--- src/rtl/revaluate_stream.sv ---
// Streaming Keccak chi stage: applies chi to each 5-bit row of a 25-bit slice,
// buffers results in a small FIFO and tracks slice position within a frame.
module revaluate_stream #(
  parameter int SLICES = 64,
  parameter int DEPTH  = 4
) (
  input  logic        clk,
  input  logic        rst,
  input  logic        in_valid,
  output logic        in_ready,
  input  logic [24:0] in_data,
  output logic        out_valid,
  input  logic        out_ready,
  output logic [24:0] out_data,
  output logic        out_last,
  output logic [5:0]  slice_count,
  output logic        frame_done
);
  localparam int AW = $clog2(DEPTH);
  localparam int OW = AW + 1;

  typedef enum logic [1:0] {IDLE, RUN, DONE} state_t;

  function automatic logic [24:0] chi(input logic [24:0] s);
    logic [24:0] r;
    r = '0;
    for (int y = 0; y < 5; y++) begin
      for (int x = 0; x < 5; x++) begin
        r[5*y+x] = s[5*y+x] ^ (~s[5*y+(x+1)%5] & s[5*y+(x+2)%5]);
      end
    end
    return r;
  endfunction

  logic [24:0]   mem_q [DEPTH];
  logic [AW-1:0] wptr_q, wptr_d;
  logic [AW-1:0] rptr_q, rptr_d;
  logic [OW-1:0] occ_q, occ_d;
  logic [5:0]    cnt_q, cnt_d;
  state_t        state_q, state_d;
  logic          full, empty, push, pop;

  assign full        = (occ_q == OW'(DEPTH));
  assign empty       = (occ_q == '0);
  assign in_ready    = !full && !rst;
  assign out_valid   = !empty;
  assign push        = in_valid && in_ready;
  assign pop         = out_valid && out_ready;
  // No bypass path: an empty FIFO presents zero rather than stale storage.
  assign out_data    = empty ? '0 : mem_q[rptr_q];
  assign out_last    = out_valid && (cnt_q == 6'(SLICES - 1));
  assign slice_count = cnt_q;
  assign frame_done  = (state_q == DONE);

  always_comb begin
    wptr_d  = wptr_q;
    rptr_d  = rptr_q;
    occ_d   = occ_q;
    cnt_d   = cnt_q;
    state_d = state_q;
    if (push) wptr_d = wptr_q + AW'(1);
    if (pop)  rptr_d = rptr_q + AW'(1);
    case ({push, pop})
      2'b10:   occ_d = occ_q + OW'(1);
      2'b01:   occ_d = occ_q - OW'(1);
      default: occ_d = occ_q;
    endcase
    if (pop) cnt_d = out_last ? 6'd0 : cnt_q + 6'd1;
    case (state_q)
      IDLE:    if (pop) state_d = RUN;
      RUN:     if (pop && out_last) state_d = DONE;
      DONE:    state_d = pop ? RUN : IDLE;
      default: state_d = IDLE;
    endcase
  end

  always_ff @(posedge clk) begin
    if (rst) begin
      wptr_q  <= '0;
      rptr_q  <= '0;
      occ_q   <= '0;
      cnt_q   <= '0;
      state_q <= IDLE;
    end else begin
      wptr_q  <= wptr_d;
      rptr_q  <= rptr_d;
      occ_q   <= occ_d;
      cnt_q   <= cnt_d;
      state_q <= state_d;
    end
  end

  // Storage is data-only; validity comes from the occupancy counter.
  always_ff @(posedge clk) begin
    if (push) mem_q[wptr_q] <= chi(in_data);
  end
endmodule

--- config.mk ---
export PLATFORM = asap7
export DESIGN_NAME = revaluate_stream
export DESIGN_NICKNAME = d
export VERILOG_FILES = /design/src/rtl/revaluate_stream.sv
export SDC_FILE = /design/constraint.sdc
export NUM_CORES = 1
export LEC_CHECK = 0
export BUFFER_PORTS_ARGS = -buffer_cell BUFx4_ASAP7_75t_R
export CAP_MARGIN = 20
export CORE_ASPECT_RATIO = 1.25
export CORE_MARGIN = 0.75
export CORE_UTILIZATION = 35
export CORNER = TC
export DETAILED_ROUTE_END_ITERATION = 10
export PLACE_DENSITY = 0.6
export SETUP_SLACK_MARGIN = 10.0
export SYNTH_ARGS = -nofsm -noshare
export SYNTH_HDL_FRONTEND = slang
export SYNTH_SLANG_ARGS = --single-unit
--- constraint.sdc ---
# times in ps, capacitances in fF
create_clock -name clk -period 365 [get_ports clk]
set_input_delay 0 -clock clk [delete_from_list [all_inputs] [get_ports clk]]
set_output_delay 0 -clock clk [all_outputs]
set_load 2 [all_outputs]
# After elaboration in Yosys (flattened, before gate mapping)
# Memory sizes are Yosys's and may differ from the RTL's. A register that Yosys moved wholly into a read port is not among the register bits.
# Index checks and enable logic that the tools add are counted.
[word_totals] word_cells=117 memories=1 reg_bits=15 output_inout_bits=35 ram_bits=100
[memory_table] memory="mem_q" depth=4 width=25 rd=1 rd_clocked_by_memory_dff=1 wr=1 line="35" text="logic [24:0] mem_q [DEPTH];"
[classes] mux=11 n_bitwise=75 eq_ne=8 n_addsub=5 n_reduce_logical=12
[op_table] op="bitwise AND 1 bit" count=25
[op_table] op="two-way mux 25 bit" count=1
[op_table] op="NOT 1 bit" count=25
[op_table] op="bitwise XOR 1 bit" count=25
[op_table] op="two-way mux 2 bit" count=4
[op_table] op="adder 6 x 1 -> 6 bit, second input constant" count=1
[op_table] op="== test 6 bit, second input constant" count=1
[op_table] op="two-way mux 6 bit" count=1
[op_table] op="one-hot mux 2 bit (3 select lines)" count=1
[op_table] op="one-hot mux 3 bit (2 select lines)" count=1
[op_table] op="logical AND 1 bit" count=5
[op_table] op="adder 2 x 1 -> 2 bit, second input constant" count=2
[op_table] op="== test 2 x 1 -> 1 bit, second input constant" count=2
[op_table] op="== test 2 bit, second input constant" count=2
[op_table] op="inequality test 2 bit, second input constant" count=2
[op_table] op="adder 3 x 1 -> 3 bit, second input constant" count=1
[op_table] op="== test 3 bit, second input constant" count=1
[op_table] op="zero test 1 bit" count=3
[op_table] op="zero test 3 bit" count=1
[op_table] op="two-way mux 1 bit" count=3
[op_table] op="subtractor 3 x 1 -> 3 bit, second input constant" count=1
[op_table] op="zero test 2 bit" count=1
[op_table] op="AND reduction 2 bit" count=1
[op_table] op="nonzero test 2 bit" count=1

# Depth between registers and ports, before layout
# Gate-level depths: netlist of the first run.
[logic_depth] depth_word=6 ltp_mapped=7 mapped_depth_nobuf=5

# Worst setup path after synthesis of the first run
# Ideal clock, no wire load.
[synth_timing] kind="reg-to-reg" start="reg occ_q[1]" end="mem mem_q[2][15]" setup_ps=17.4 stages_incl_launch_ff=6 t_arrival_ps=242.8 path_buffers=1 setup_slack_ps=104.8 cell_sequence="DFFHQNx1 AND2x4 AOI211x1 NAND2x2 BUFx6f OA21x2"
[synth_between] elab_chain_len=6
[synth_lines] item="start: declaration" line="38" text="logic [OW-1:0] occ_q, occ_d;"
[synth_lines] item="start signal: assignment" line="81" text="occ_q <= '0;"
[synth_lines] item="start signal: assignment" line="87" text="occ_q <= occ_d;"
[synth_lines] item="== test 3 bit" line="43" text="assign full = (occ_q == OW'(DEPTH));"
[synth_lines] item="zero test 1 bit" line="45" text="assign in_ready = !full && !rst;"
[synth_lines] item="logical AND 1 bit" line="45"
[synth_lines] item="logical AND 1 bit" line="47" text="assign push = in_valid && in_ready;"
[synth_lines] item="two-way mux 1 bit" line="95" text="if (push) mem_q[wptr_q] <= chi(in_data);"
[synth_lines] item="two-way mux 1 bit (implied by the code)" line="95"
[synth_lines] item="end: declaration" line="35"
# No other way between the ends.

==> summary.txt, run 1 <==
Run status
  – Status: complete, but fails checks
  – Failing checks: setup timing

Timing
  – Hold Slack: around 3.2 ps
  – Setup Skew: 4.270 ps
  – F_max: 2.421 GHz
  – # setup viols final: 18
  – RSZ-0062 raised after global routing: false
  – Final worst slack: -47.98 ps
  – Worst rel slew slack: under 10%
  – Worst-margin pin slew: between 200 and 300 ps
  – Final Max Tran Viols: 0
  – Final worst path period share: 113.1%
  – Final hold vios: 0
  – Setup TNS: -651.5 ps
  – Final worst path period need: ~410 ps

Die
  – Num ports: 64
  – Die Wd: 16.03 µm
  – Core Region: 261.8 µm²
  – Chip height: slightly below 20 µm
  – Die area: between 300 and 400 µm²
  – Starting Density: 35.28%
  – Row count: 67

Synth
  – Synth area leaders: DFFHQNx1 (37%), OA21x2 (14%), NAND2x1 (8.7%)
  – Register area share after synthesis: 36.94%
  – Post-synthesis cell count: slightly above 700
  – Share of the synthesized area in the top cell type: roughly 37%
  – Mapped Nets: about 740
  – Post-synthesis xor/xnor area fraction: 9.899%
  – Avg Cell Area, Syn: roughly 0.13 µm²
  – Yosys cell types: 31
  – Ys flop type: DFFHQNx1
  – Post-synthesis compound-gate area fraction: between 30% and 40%
  – Simple-gate share of the synthesized area: roughly 14%
  – YS warnings: 1
  – Synthesized-area fraction occupied by adder cells: 0%
  – Largest family of logic cells by synthesized area: compound AO/OA/AOI/OAI gates
  – Synthesized flop and latch total: around 120
  – Yosys top cell by area: DFFHQNx1
  – Mapped Area: 92.35 µm²
  – Ys async rst share: 0%

Clocking
  – CTS tree: built
  – H-tree depth: 4
  – CTS max path bufs: 2
  – Clock latency on the worst-skew pair: roughly 82 ps
  – Total CTS buffers: 17
  – Post-CTS setup buffers: 0
  – Root Driver: BUFx4
  – Clk slew on worst S/H paths: between 10 and 15 ps
  – Clock Sinks: roughly 120

Setup path
  – WP data arrival: about 410 ps
  – Critical path cell sequence: BUFx8, OA211x2, OA21x2, BUFx4
  – Worst-path maximum fanout: 100
  – Crit-path slowest cell: OA211x2
  – FF-to-FF path depth: 6
  – Critical Path End: out_data[13]
  – Critical R2R Capture: mem_q[3][21]$_DFFE_PP_
  – Worst setup SP type: flip-flop
  – Critical R2R Launch: occ_q[0]$_SDFFE_PP0P_
  – Crit path kind: reg2out
  – CP Capture Type: output pin
  – Critical Path RT: roughly 370 ps
  – Crit-path max cell delay: 82 ps
  – Reg2Reg Setup Slack: 83 ps

Pwr
  – Combinational power share: around 28%
  – Cell-internal power: roughly 1.1 mW
  – Worst vdd ir: 3600 µV
  – Pwr Total: 1.430 mW
  – Net Sw Frac: between 20% and 30%
  – Sequential share of power: 40.8%
  – Psw: about 0.36 mW
  – Pwr per Cell Area: 12830 nW/µm²
  – Clk pwr share: 31.7%
  – LEAKAGE: just over 100 nW

Route
  – Via count: between 6000 and 7000
  – Pre-Repair DR Iteration Count: 2
  – Drt total wl: about 1700 µm
  – M4 Wirelength: ~79 µm
  – WL per Instance: roughly 1.8 µm
  – DR DRC count: 0
  – DRT M2 WL: 682 µm
  – M3 wire len: around 940 µm
  – Antenna Violating Nets Remaining: 0
  – DR iter-0 viols: 84
  – Via density: approximately 6.4

Global route
  – Largest net degree at the start of global routing: 101
  – GR Util All Layers: approximately 7.0%
  – Vias in the first global route: between 6000 and 7000
  – First-pass GRT wire length: between 2000 and 3000 µm
  – GRT Residual Overflow: 0

Final layout
  – Design area: 111.4 µm²
  – Fraction of layout instances using a drive strength above 1: a little over half
  – Area delta synth->final: 20.65%
  – Fillers: 1340
  – Post-Layout Cell Count: 983
  – Ant diodes: 0
  – Fin nets: between 800 and 900

Place
  – Placed inst area: around 100 µm²
  – IO buf count: between 60 and 70
  – Placed instance count: approximately 900
  – Routability Congestion: ~0.54
  – DP Wirelength: 1145 µm

Job
  – Max-Cap Viols: 0

Min path
  – Worst hold path class: in2reg
layout by cell type (no fill, tap or decap), types with 2 or more instances in the layout:
master    netlist  routed
AOI21x1        53      53
BUFx10          0      20
BUFx3           7       7
DFFHQNx1      117     116
OAI21x1         3       3
NOR2x2          2       2
XOR2x2         10      10
AO21x1         26      26
OA21x2        128     128
INVx3           0       4
XNOR2x2        47      47
OA211x2        50      50
BUFx4           0      64
OR4x1           2       2
AO211x2         2       2
BUFx2          40      79
NAND2x1        92      92
INVx1          83      82
NOR2x1          2       2
OR3x1           4       4
AND3x1         11      11
OR2x2          14      14
BUFx6f          3       5
BUFx4f          0       4
AND2x2          8       8
Yosys cell counts (2+ instances only):
cell type and instances:
BUFx3 7, OR4x1 2, DFFHQNx1 117, XOR2x2 10
INVx1 83, XNOR2x2 47, NAND2x1 92, OAI21x1 3
AND2x2 8, AND3x1 11, NOR2x2 2, AO21x1 26
NOR2x1 2, OA211x2 50, OR2x2 14, BUFx6f 3
OA21x2 128, AOI21x1 53, AO211x2 2, BUFx2 40
OR3x1 4
worst max-delay path, delay by kind of cell (launching register included):
| kind | cells | cell delay [ps] |
|---|---|---|
| flops | 1 | 67 |
| buf+inv | 2 | 67 |
| compound gates | 2 | 108 |
state kept, by name, indices dropped and copies added, names as in the netlist, named ones only:
signal       cells
occ_q            3
rptr_q           2
slice_count      6
mem_q          100
state_q          2
wptr_q           2
how the worst min path moves through the flow:
stage / to / cells past startpoint / startpoint
6_report: mem_q[2][3]$_DFFE_PP_ / 5 / in_data[0]
4_1_cts: mem_q[2][21]$_DFFE_PP_ / 5 / in_data[23]
3_3_place_gp: occ_q[1]$_SDFFE_PP0P_ / 2 / rst
2_1_floorplan: occ_q[1]$_SDFFE_PP0P_ / 2 / rst
5_1_grt: mem_q[2][8]$_DFFE_PP_ / 5 / in_data[5]
3_5_place_dp: occ_q[1]$_SDFFE_PP0P_ / 2 / rst
cell families (layout without fill, tap and decap cells):
group	Yosys count	in the layout
xor gates and xnor gates	57	57
and+or+nand+nor	141	141
AOI/OAI and AO/OA	265	265
buffers and inverters	134	269
DFF	117	117
cell type report:
cell class              instances  area (µm²)  share of cell area (%)
clock buffers                  28       5.234                   4.698
clock inverters                 4      0.2916                  0.2617
inverters                      84       3.791                   3.402
multi-input cells             463       50.49                   45.32
flip-flops and latches        117       34.15                   30.65
well taps                     134       3.907                   3.507
repair buffers                153       13.56                   12.17
per-layer routing:
layer  up-vias  share of wire, %  global-route usage [%]
M3         195                54                   15.64
M1        2612                 -                       -
M5           0               2.5                   1.874
M2        3455                39                   14.36
M7           -                 0                       0
M4          55               4.5                   1.767
M6           0                 0                       0
per-stage QoR:
stage                     setup WS (ps)  utilization (%)
after floorplan                   104.8                -
after global placement            88.80            38.29
after detailed placement          86.96            38.29
after CTS                         17.66            42.52
after global routing              10.57            42.56
final                            -47.98            42.56
power groups by stage:
| stage | registers (mW) | clock network [mW] | logic, mW |
|---|---|---|---|
| floorplan | 0.591 | 0 | 0.329 |
| CTS | 0.585 | 0.457 | 0.395 |
| global placement | 0.595 | 0 | 0.374 |
| finish | 0.584 | 0.453 | 0.393 |
| detailed placement | 0.596 | 0 | 0.375 |
| global route | 0.589 | 0.469 | 0.414 |
timing repair:
action	CTS	global route
hold endpoints to repair	117	2
setup endpoints to repair	0	13
hold buffers	76	1
resized for setup	0	2
Power figures use the tool's default switching activity.
==> run 2, diff against run 1 <==
Settings changed: RECOVER_POWER set to 25.
==> run 2 against run 1 <==
The flow still finishes with violations (setup timing). Register-to-register slack got worse by 4 ps. Clock skew about the same. Combinational power about the same. Critical endpoint unchanged. Largest power group unchanged. Routed wire length about the same. Fmax decreased by 0.12%. Sequential share of layout area increased by 0.056 points. Non-clock buffer count unchanged. Largest cell class unchanged. Hold slack about the same. Sequential power about the same.
==> summary.txt, run 2 (synthesis results as in run 1) <==
Run status
  – Status: complete, but fails checks
  – Failing checks: setup timing

Final layout
  – Largest register by flop count: mem_q
  – Fraction of layout instances using a drive strength above 1: around 53%
  – Most common cell after layout, fill and taps aside: OA21x2
  – Design area: ~110 µm²
  – Fin nets: between 800 and 900
  – Ant diodes: 0
  – Area delta synth->final: 20.43%
  – Max reg flops: 100
  – Most frequent cells in the layout: OA21x2 (128), DFFHQNx1 (116), NAND2x1 (92)
  – Fillers: about 1300

Timing
  – Hold Slack: ~3.2 ps
  – RSZ-0062 raised after global routing: false
  – Setup TNS: -658.5 ps
  – F_max: 2.419 GHz
  – Final worst path period share: 113.3%
  – Setup Skew: 4.242 ps
  – Worst-margin pin slew: ~290 ps
  – Final worst slack: -48.46 ps
  – Final Max Tran Viols: 0
  – Final hold vios: 0
  – Worst rel slew slack: around 8.5%
  – Final worst path period need: just over 400 ps
  – # setup viols final: 18

Die
  – Chip height: about 20 µm
  – Num ports: 64
  – Die Wd: roughly 16 µm
  – Core Region: between 200 and 300 µm²
  – Starting Density: 35.28%
  – Row count: 67
  – Die area: 315.1 µm²

Place
  – Placed inst area: approximately 100 µm²
  – Routability Congestion: about 0.54
  – IO buf count: 63
  – DP Wirelength: 1145 µm

Min path
  – Worst hold path class: in2reg

Setup path
  – Worst-path maximum fanout: 100
  – Crit path kind: reg2out
  – Crit-path slowest cell: OA211x2
  – WP data arrival: just over 400 ps
  – CP Capture Type: output pin
  – Worst setup SP type: flip-flop
  – Crit-path max cell delay: approximately 82 ps
  – Critical path cell sequence: BUFx8, OA211x2, OA21x2, BUFx4
  – Critical Path RT: between 300 and 400 ps

Pwr
  – Worst vdd ir: about 3600 µV
  – Pwr per Cell Area: between 10000 and 15000 nW/µm²
  – LEAKAGE: 100.7 nW
  – Pwr Total: roughly 1.4 mW

Global route
  – Largest net degree at the start of global routing: around 100
  – Vias in the first global route: slightly above 6000
  – First-pass GRT wire length: around 2800 µm
  – GR Util All Layers: 6.991%
  – GRT Residual Overflow: 0

Clocking
  – Clock Sinks: around 120
  – Root Driver: BUFx4
  – CTS tree: built
  – H-tree depth: 4
  – Clock latency on the worst-skew pair: 82 ps
  – Clk slew on worst S/H paths: around 14 ps
  – Total CTS buffers: 17
  – CTS max path bufs: 2

Route
  – DR iter-0 viols: 86
  – Antenna Violating Nets Remaining: 0
  – WL per Instance: 1.775 µm
  – Via density: roughly 6.4
  – Drt total wl: 1745 µm
  – Pre-Repair DR Iteration Count: 2
  – Via count: 6325
  – DR DRC count: 0

Job
  – Max-Cap Viols: 0
-- run 2: cell count changes in the layout (fill, tap and decap cells not counted) --
cell,before,now
BUFx6f,5,3
AND2x2,8,9
BUFx2,79,81
AND2x4,1,0
-- run 2: stage by stage --
stage / cells / worst slack, ps / util (%)
final: 983 / -48.46 / 42.48
after global routing: 983 / 10.57 / 42.48
after CTS: 982 / 17.66 / 42.52
after detailed placement: 874 / 86.96 / 38.29
after global placement: 874 / 88.80 / 38.29
after floorplan: 714 / 104.8 / -
-- run 2: final cells by class --
| type | count | area, µm² | share of cell area (%) |
|---|---|---|---|
| clock buffer | 28 | 5.234 | 4.706 |
| clock inverter | 4 | 0.2916 | 0.2622 |
| inverter | 84 | 3.791 | 3.409 |
| multi-input combinational | 463 | 50.43 | 45.35 |
| sequential | 117 | 34.15 | 30.70 |
| tap | 134 | 3.907 | 3.513 |
| timing repair buffer | 153 | 13.41 | 12.06 |
-- run 2: per-layer routing --
metal	vias up	wire, µm	global-route usage (%)
M4	55	75	1.767
M2	3469	685	14.36
M7	-	0	0
M5	0	43	1.874
M3	189	940	15.64
M1	2612	-	-
M6	0	0	0
-- run 2: report_power, final --
| group | leakage (nW) | switching [mW] | total (mW) | internal [mW] |
|---|---|---|---|---|
| Combinational | 66.3 | 0.152 | 0.392 | 0.239 |
| Sequential | 26.4 | 0.0493 | 0.584 | 0.535 |
| Clock | 7.96 | 0.160 | 0.453 | 0.293 |
-- run 2: worst max-delay path: cells and delay by family, from the launching register on --
kind	cells	cell delay [ps]
AOI/OAI and AO/OA	2	109
buffers and inverters	2	67
DFF	1	67
-- run 2: worst paths after layout --
kind / startpoint / to / slack [ps] / depth (start not counted)
max: flip-flop / out_data[13] / -48 / 4
min: in_data[0] / mem_q[2][3]$_DFFE_PP_ / 3 / 5
max reg2reg: occ_q[0]$_SDFFE_PP0P_ / mem_q[0][12]$_DFFE_PP_ / 79 / 4
min reg2reg: state_q[0]$_SDFFE_PP0P_ / state_q[0]$_SDFFE_PP0P_ / 62 / 1
-- run 2: what timing repair did --
action                     CTS  global route
setup buffers                0             0
resized for setup            0             2
setup endpoints to repair    0            13
hold buffers                76             1
hold endpoints to repair   117             2
==> run 3, diff against run 2 <==
Settings changed: CORE_UTILIZATION 35 to 65, PLACE_DENSITY 0.6 to 0.94.
==> run 3 against run 2 <==
The flow now finishes without violations. Flip-flop and latch count is the same. Global-route usage grew 5.6 points. Die area shrank 43%. Power fell by 2.2%. Combinational power up 2%. Via count increased by 5.9%. Critical path depth is 1 higher. Clock skew up 1.3 ps.
==> summary.txt, run 3 (synthesis results as in run 1) <==
Final layout
  – Fraction of layout instances using a drive strength above 1: 53.17%
  – Most common cell after layout, fill and taps aside: OA21x2
  – Most frequent cells in the layout: OA21x2 (128), DFFHQNx1 (116), NAND2x1 (92)
  – Max reg flops: 100
  – Fin nets: between 800 and 900
  – Largest register by flop count: mem_q
  – Design area: between 100 and 150 µm²
  – Ant diodes: 0
  – Area delta synth->final: 18.99%

Route
  – DR DRC count: 0
  – WL per Instance: slightly below 2 µm
  – Antenna Violating Nets Remaining: 0
  – Pre-Repair DR Iteration Count: 4
  – Via count: roughly 6700
  – DR iter-0 viols: approximately 110
  – Drt total wl: about 1800 µm
  – Via density: slightly above 7

Setup path
  – Critical R2R Launch: occ_q[0]$_SDFFE_PP0P_
  – Crit path kind: reg2out
  – WP data arrival: 341 ps
  – Worst-path maximum fanout: 19
  – Worst setup SP type: flip-flop
  – CP Capture Type: output pin
  – FF-to-FF path depth: 5
  – Critical Path RT: between 300 and 400 ps

Global route
  – First-pass GRT wire length: 3016 µm
  – GRT Residual Overflow: 0
  – Largest net degree at the start of global routing: 34
  – Vias in the first global route: approximately 6500
  – GR Util All Layers: 12.59%

Pwr
  – Worst vdd ir: around 5400 µV
  – Pwr per Cell Area: 12710 nW/µm²
  – LEAKAGE: around 100 nW

Clocking
  – H-tree depth: 4
  – Clock Sinks: 117
  – Post-CTS sizing: 0
  – CTS tree: built
  – Clk slew on worst S/H paths: approximately 13 ps
  – CTS max path bufs: 2
  – Root Driver: BUFx4
  – Clock latency on the worst-skew pair: 82 ps
  – Total CTS buffers: 17

Place
  – Routability Congestion: roughly 0.55
  – DP Wirelength: around 1200 µm
  – Placed inst area: roughly 99 µm²
  – IO buf count: 63

Min path
  – Hold path depth: 6
  – Hold wc startpoint: rst
  – Worst hold path class: in2reg

Timing
  – Worst rel slew slack: 45.73%
  – Final worst path period need: between 300 and 400 ps
  – Final Max Tran Viols: 0
  – Final hold vios: 0
  – Final worst path period share: 93.44%
  – Setup TNS: 0 ps
  – # setup viols final: 0
  – RSZ-0062 raised after global routing: false
  – Worst-margin pin slew: approximately 170 ps
  – F_max: 2.932 GHz
  – Setup Skew: around 5.5 ps

Die
  – Die area: 180.3 µm²
  – Chip height: approximately 15 µm
  – Row count: 49
  – Core Region: about 140 µm²
  – Num ports: 64
  – Starting Density: around 66%
  – Die Wd: between 10 and 15 µm

Run status
  – Status: finished, final reports clean

Job
  – Max-Cap Viols: 0
## run 3: cell count changes in the layout (fill, tap and decap cells not counted)
cell    change
BUFx24      -1
BUFx3       +4
INVx2       -1
BUFx2       +3
BUFx4f      +3
BUFx6f      -1
INVx1       +1
INVx3       -3
BUFx10      -1
BUFx8       -1
## run 3: what timing repair did
| item | 4_1_cts | 5_1_grt |
|---|---|---|
| hold buffers | 80 | 0 |
| endpoints found under the hold margin | 117 | 0 |
| setup endpoints to repair | 0 | 11 |
| setup buffers | 0 | 1 |
## run 3: final timing paths
path	end	slack [ps]
worst max register to register	mem_q[3][18]$_DFFE_PP_	62
worst min-delay path	occ_q[1]$_SDFFE_PP0P_	2
worst min register to register	state_q[0]$_SDFFE_PP0P_	62
worst max-delay path	out_data[1]	24
## run 3: area by class of cell
cell class	instances	area (µm²)
fill	543	30.85
clock buffer	28	4.826
clock inverter	1	0.07290
inverter	84	3.776
sequential	117	34.15
tap	98	2.858
timing repair buffer	159	13.78
multi-input combinational	463	50.43
## run 3: power by group
group	switching [mW]	internal, mW
Sequential	0.0539	0.535
Clock	0.147	0.261
Combinational	0.160	0.239
## run 3: worst max-delay path, stage by stage, from the launching register on
cell	delay (ps)
DFFHQNx3	94
BUFx3	53
NAND2x1	15
OA211x2	37
OA21x2	25
BUFx4	27
## run 3: routing by layer
metal	global-route usage (%)	routed length, µm	up-vias
M7	0	0	-
M5	2.720	40	0
M2	25.90	594	3599
M1	-	-	2621
M6	0	0	0
M3	28.68	1018	419
M4	3.147	180	59
## run 3: per-stage QoR
step	power (mW)	instances	hold WS [ps]	utilization, %	setup WS [ps]
2_1_floorplan	0.9206	714	20.32	-	104.8
3_3_place_gp	0.9622	840	23.86	70.43	95.36
3_5_place_dp	0.9738	840	23.81	70.43	89.53
4_1_cts	1.391	949	0.1031	78.06	18.97
5_1_grt	1.429	950	0.01307	78.08	20.26
6_report	1.397	950	2.044	78.08	23.95
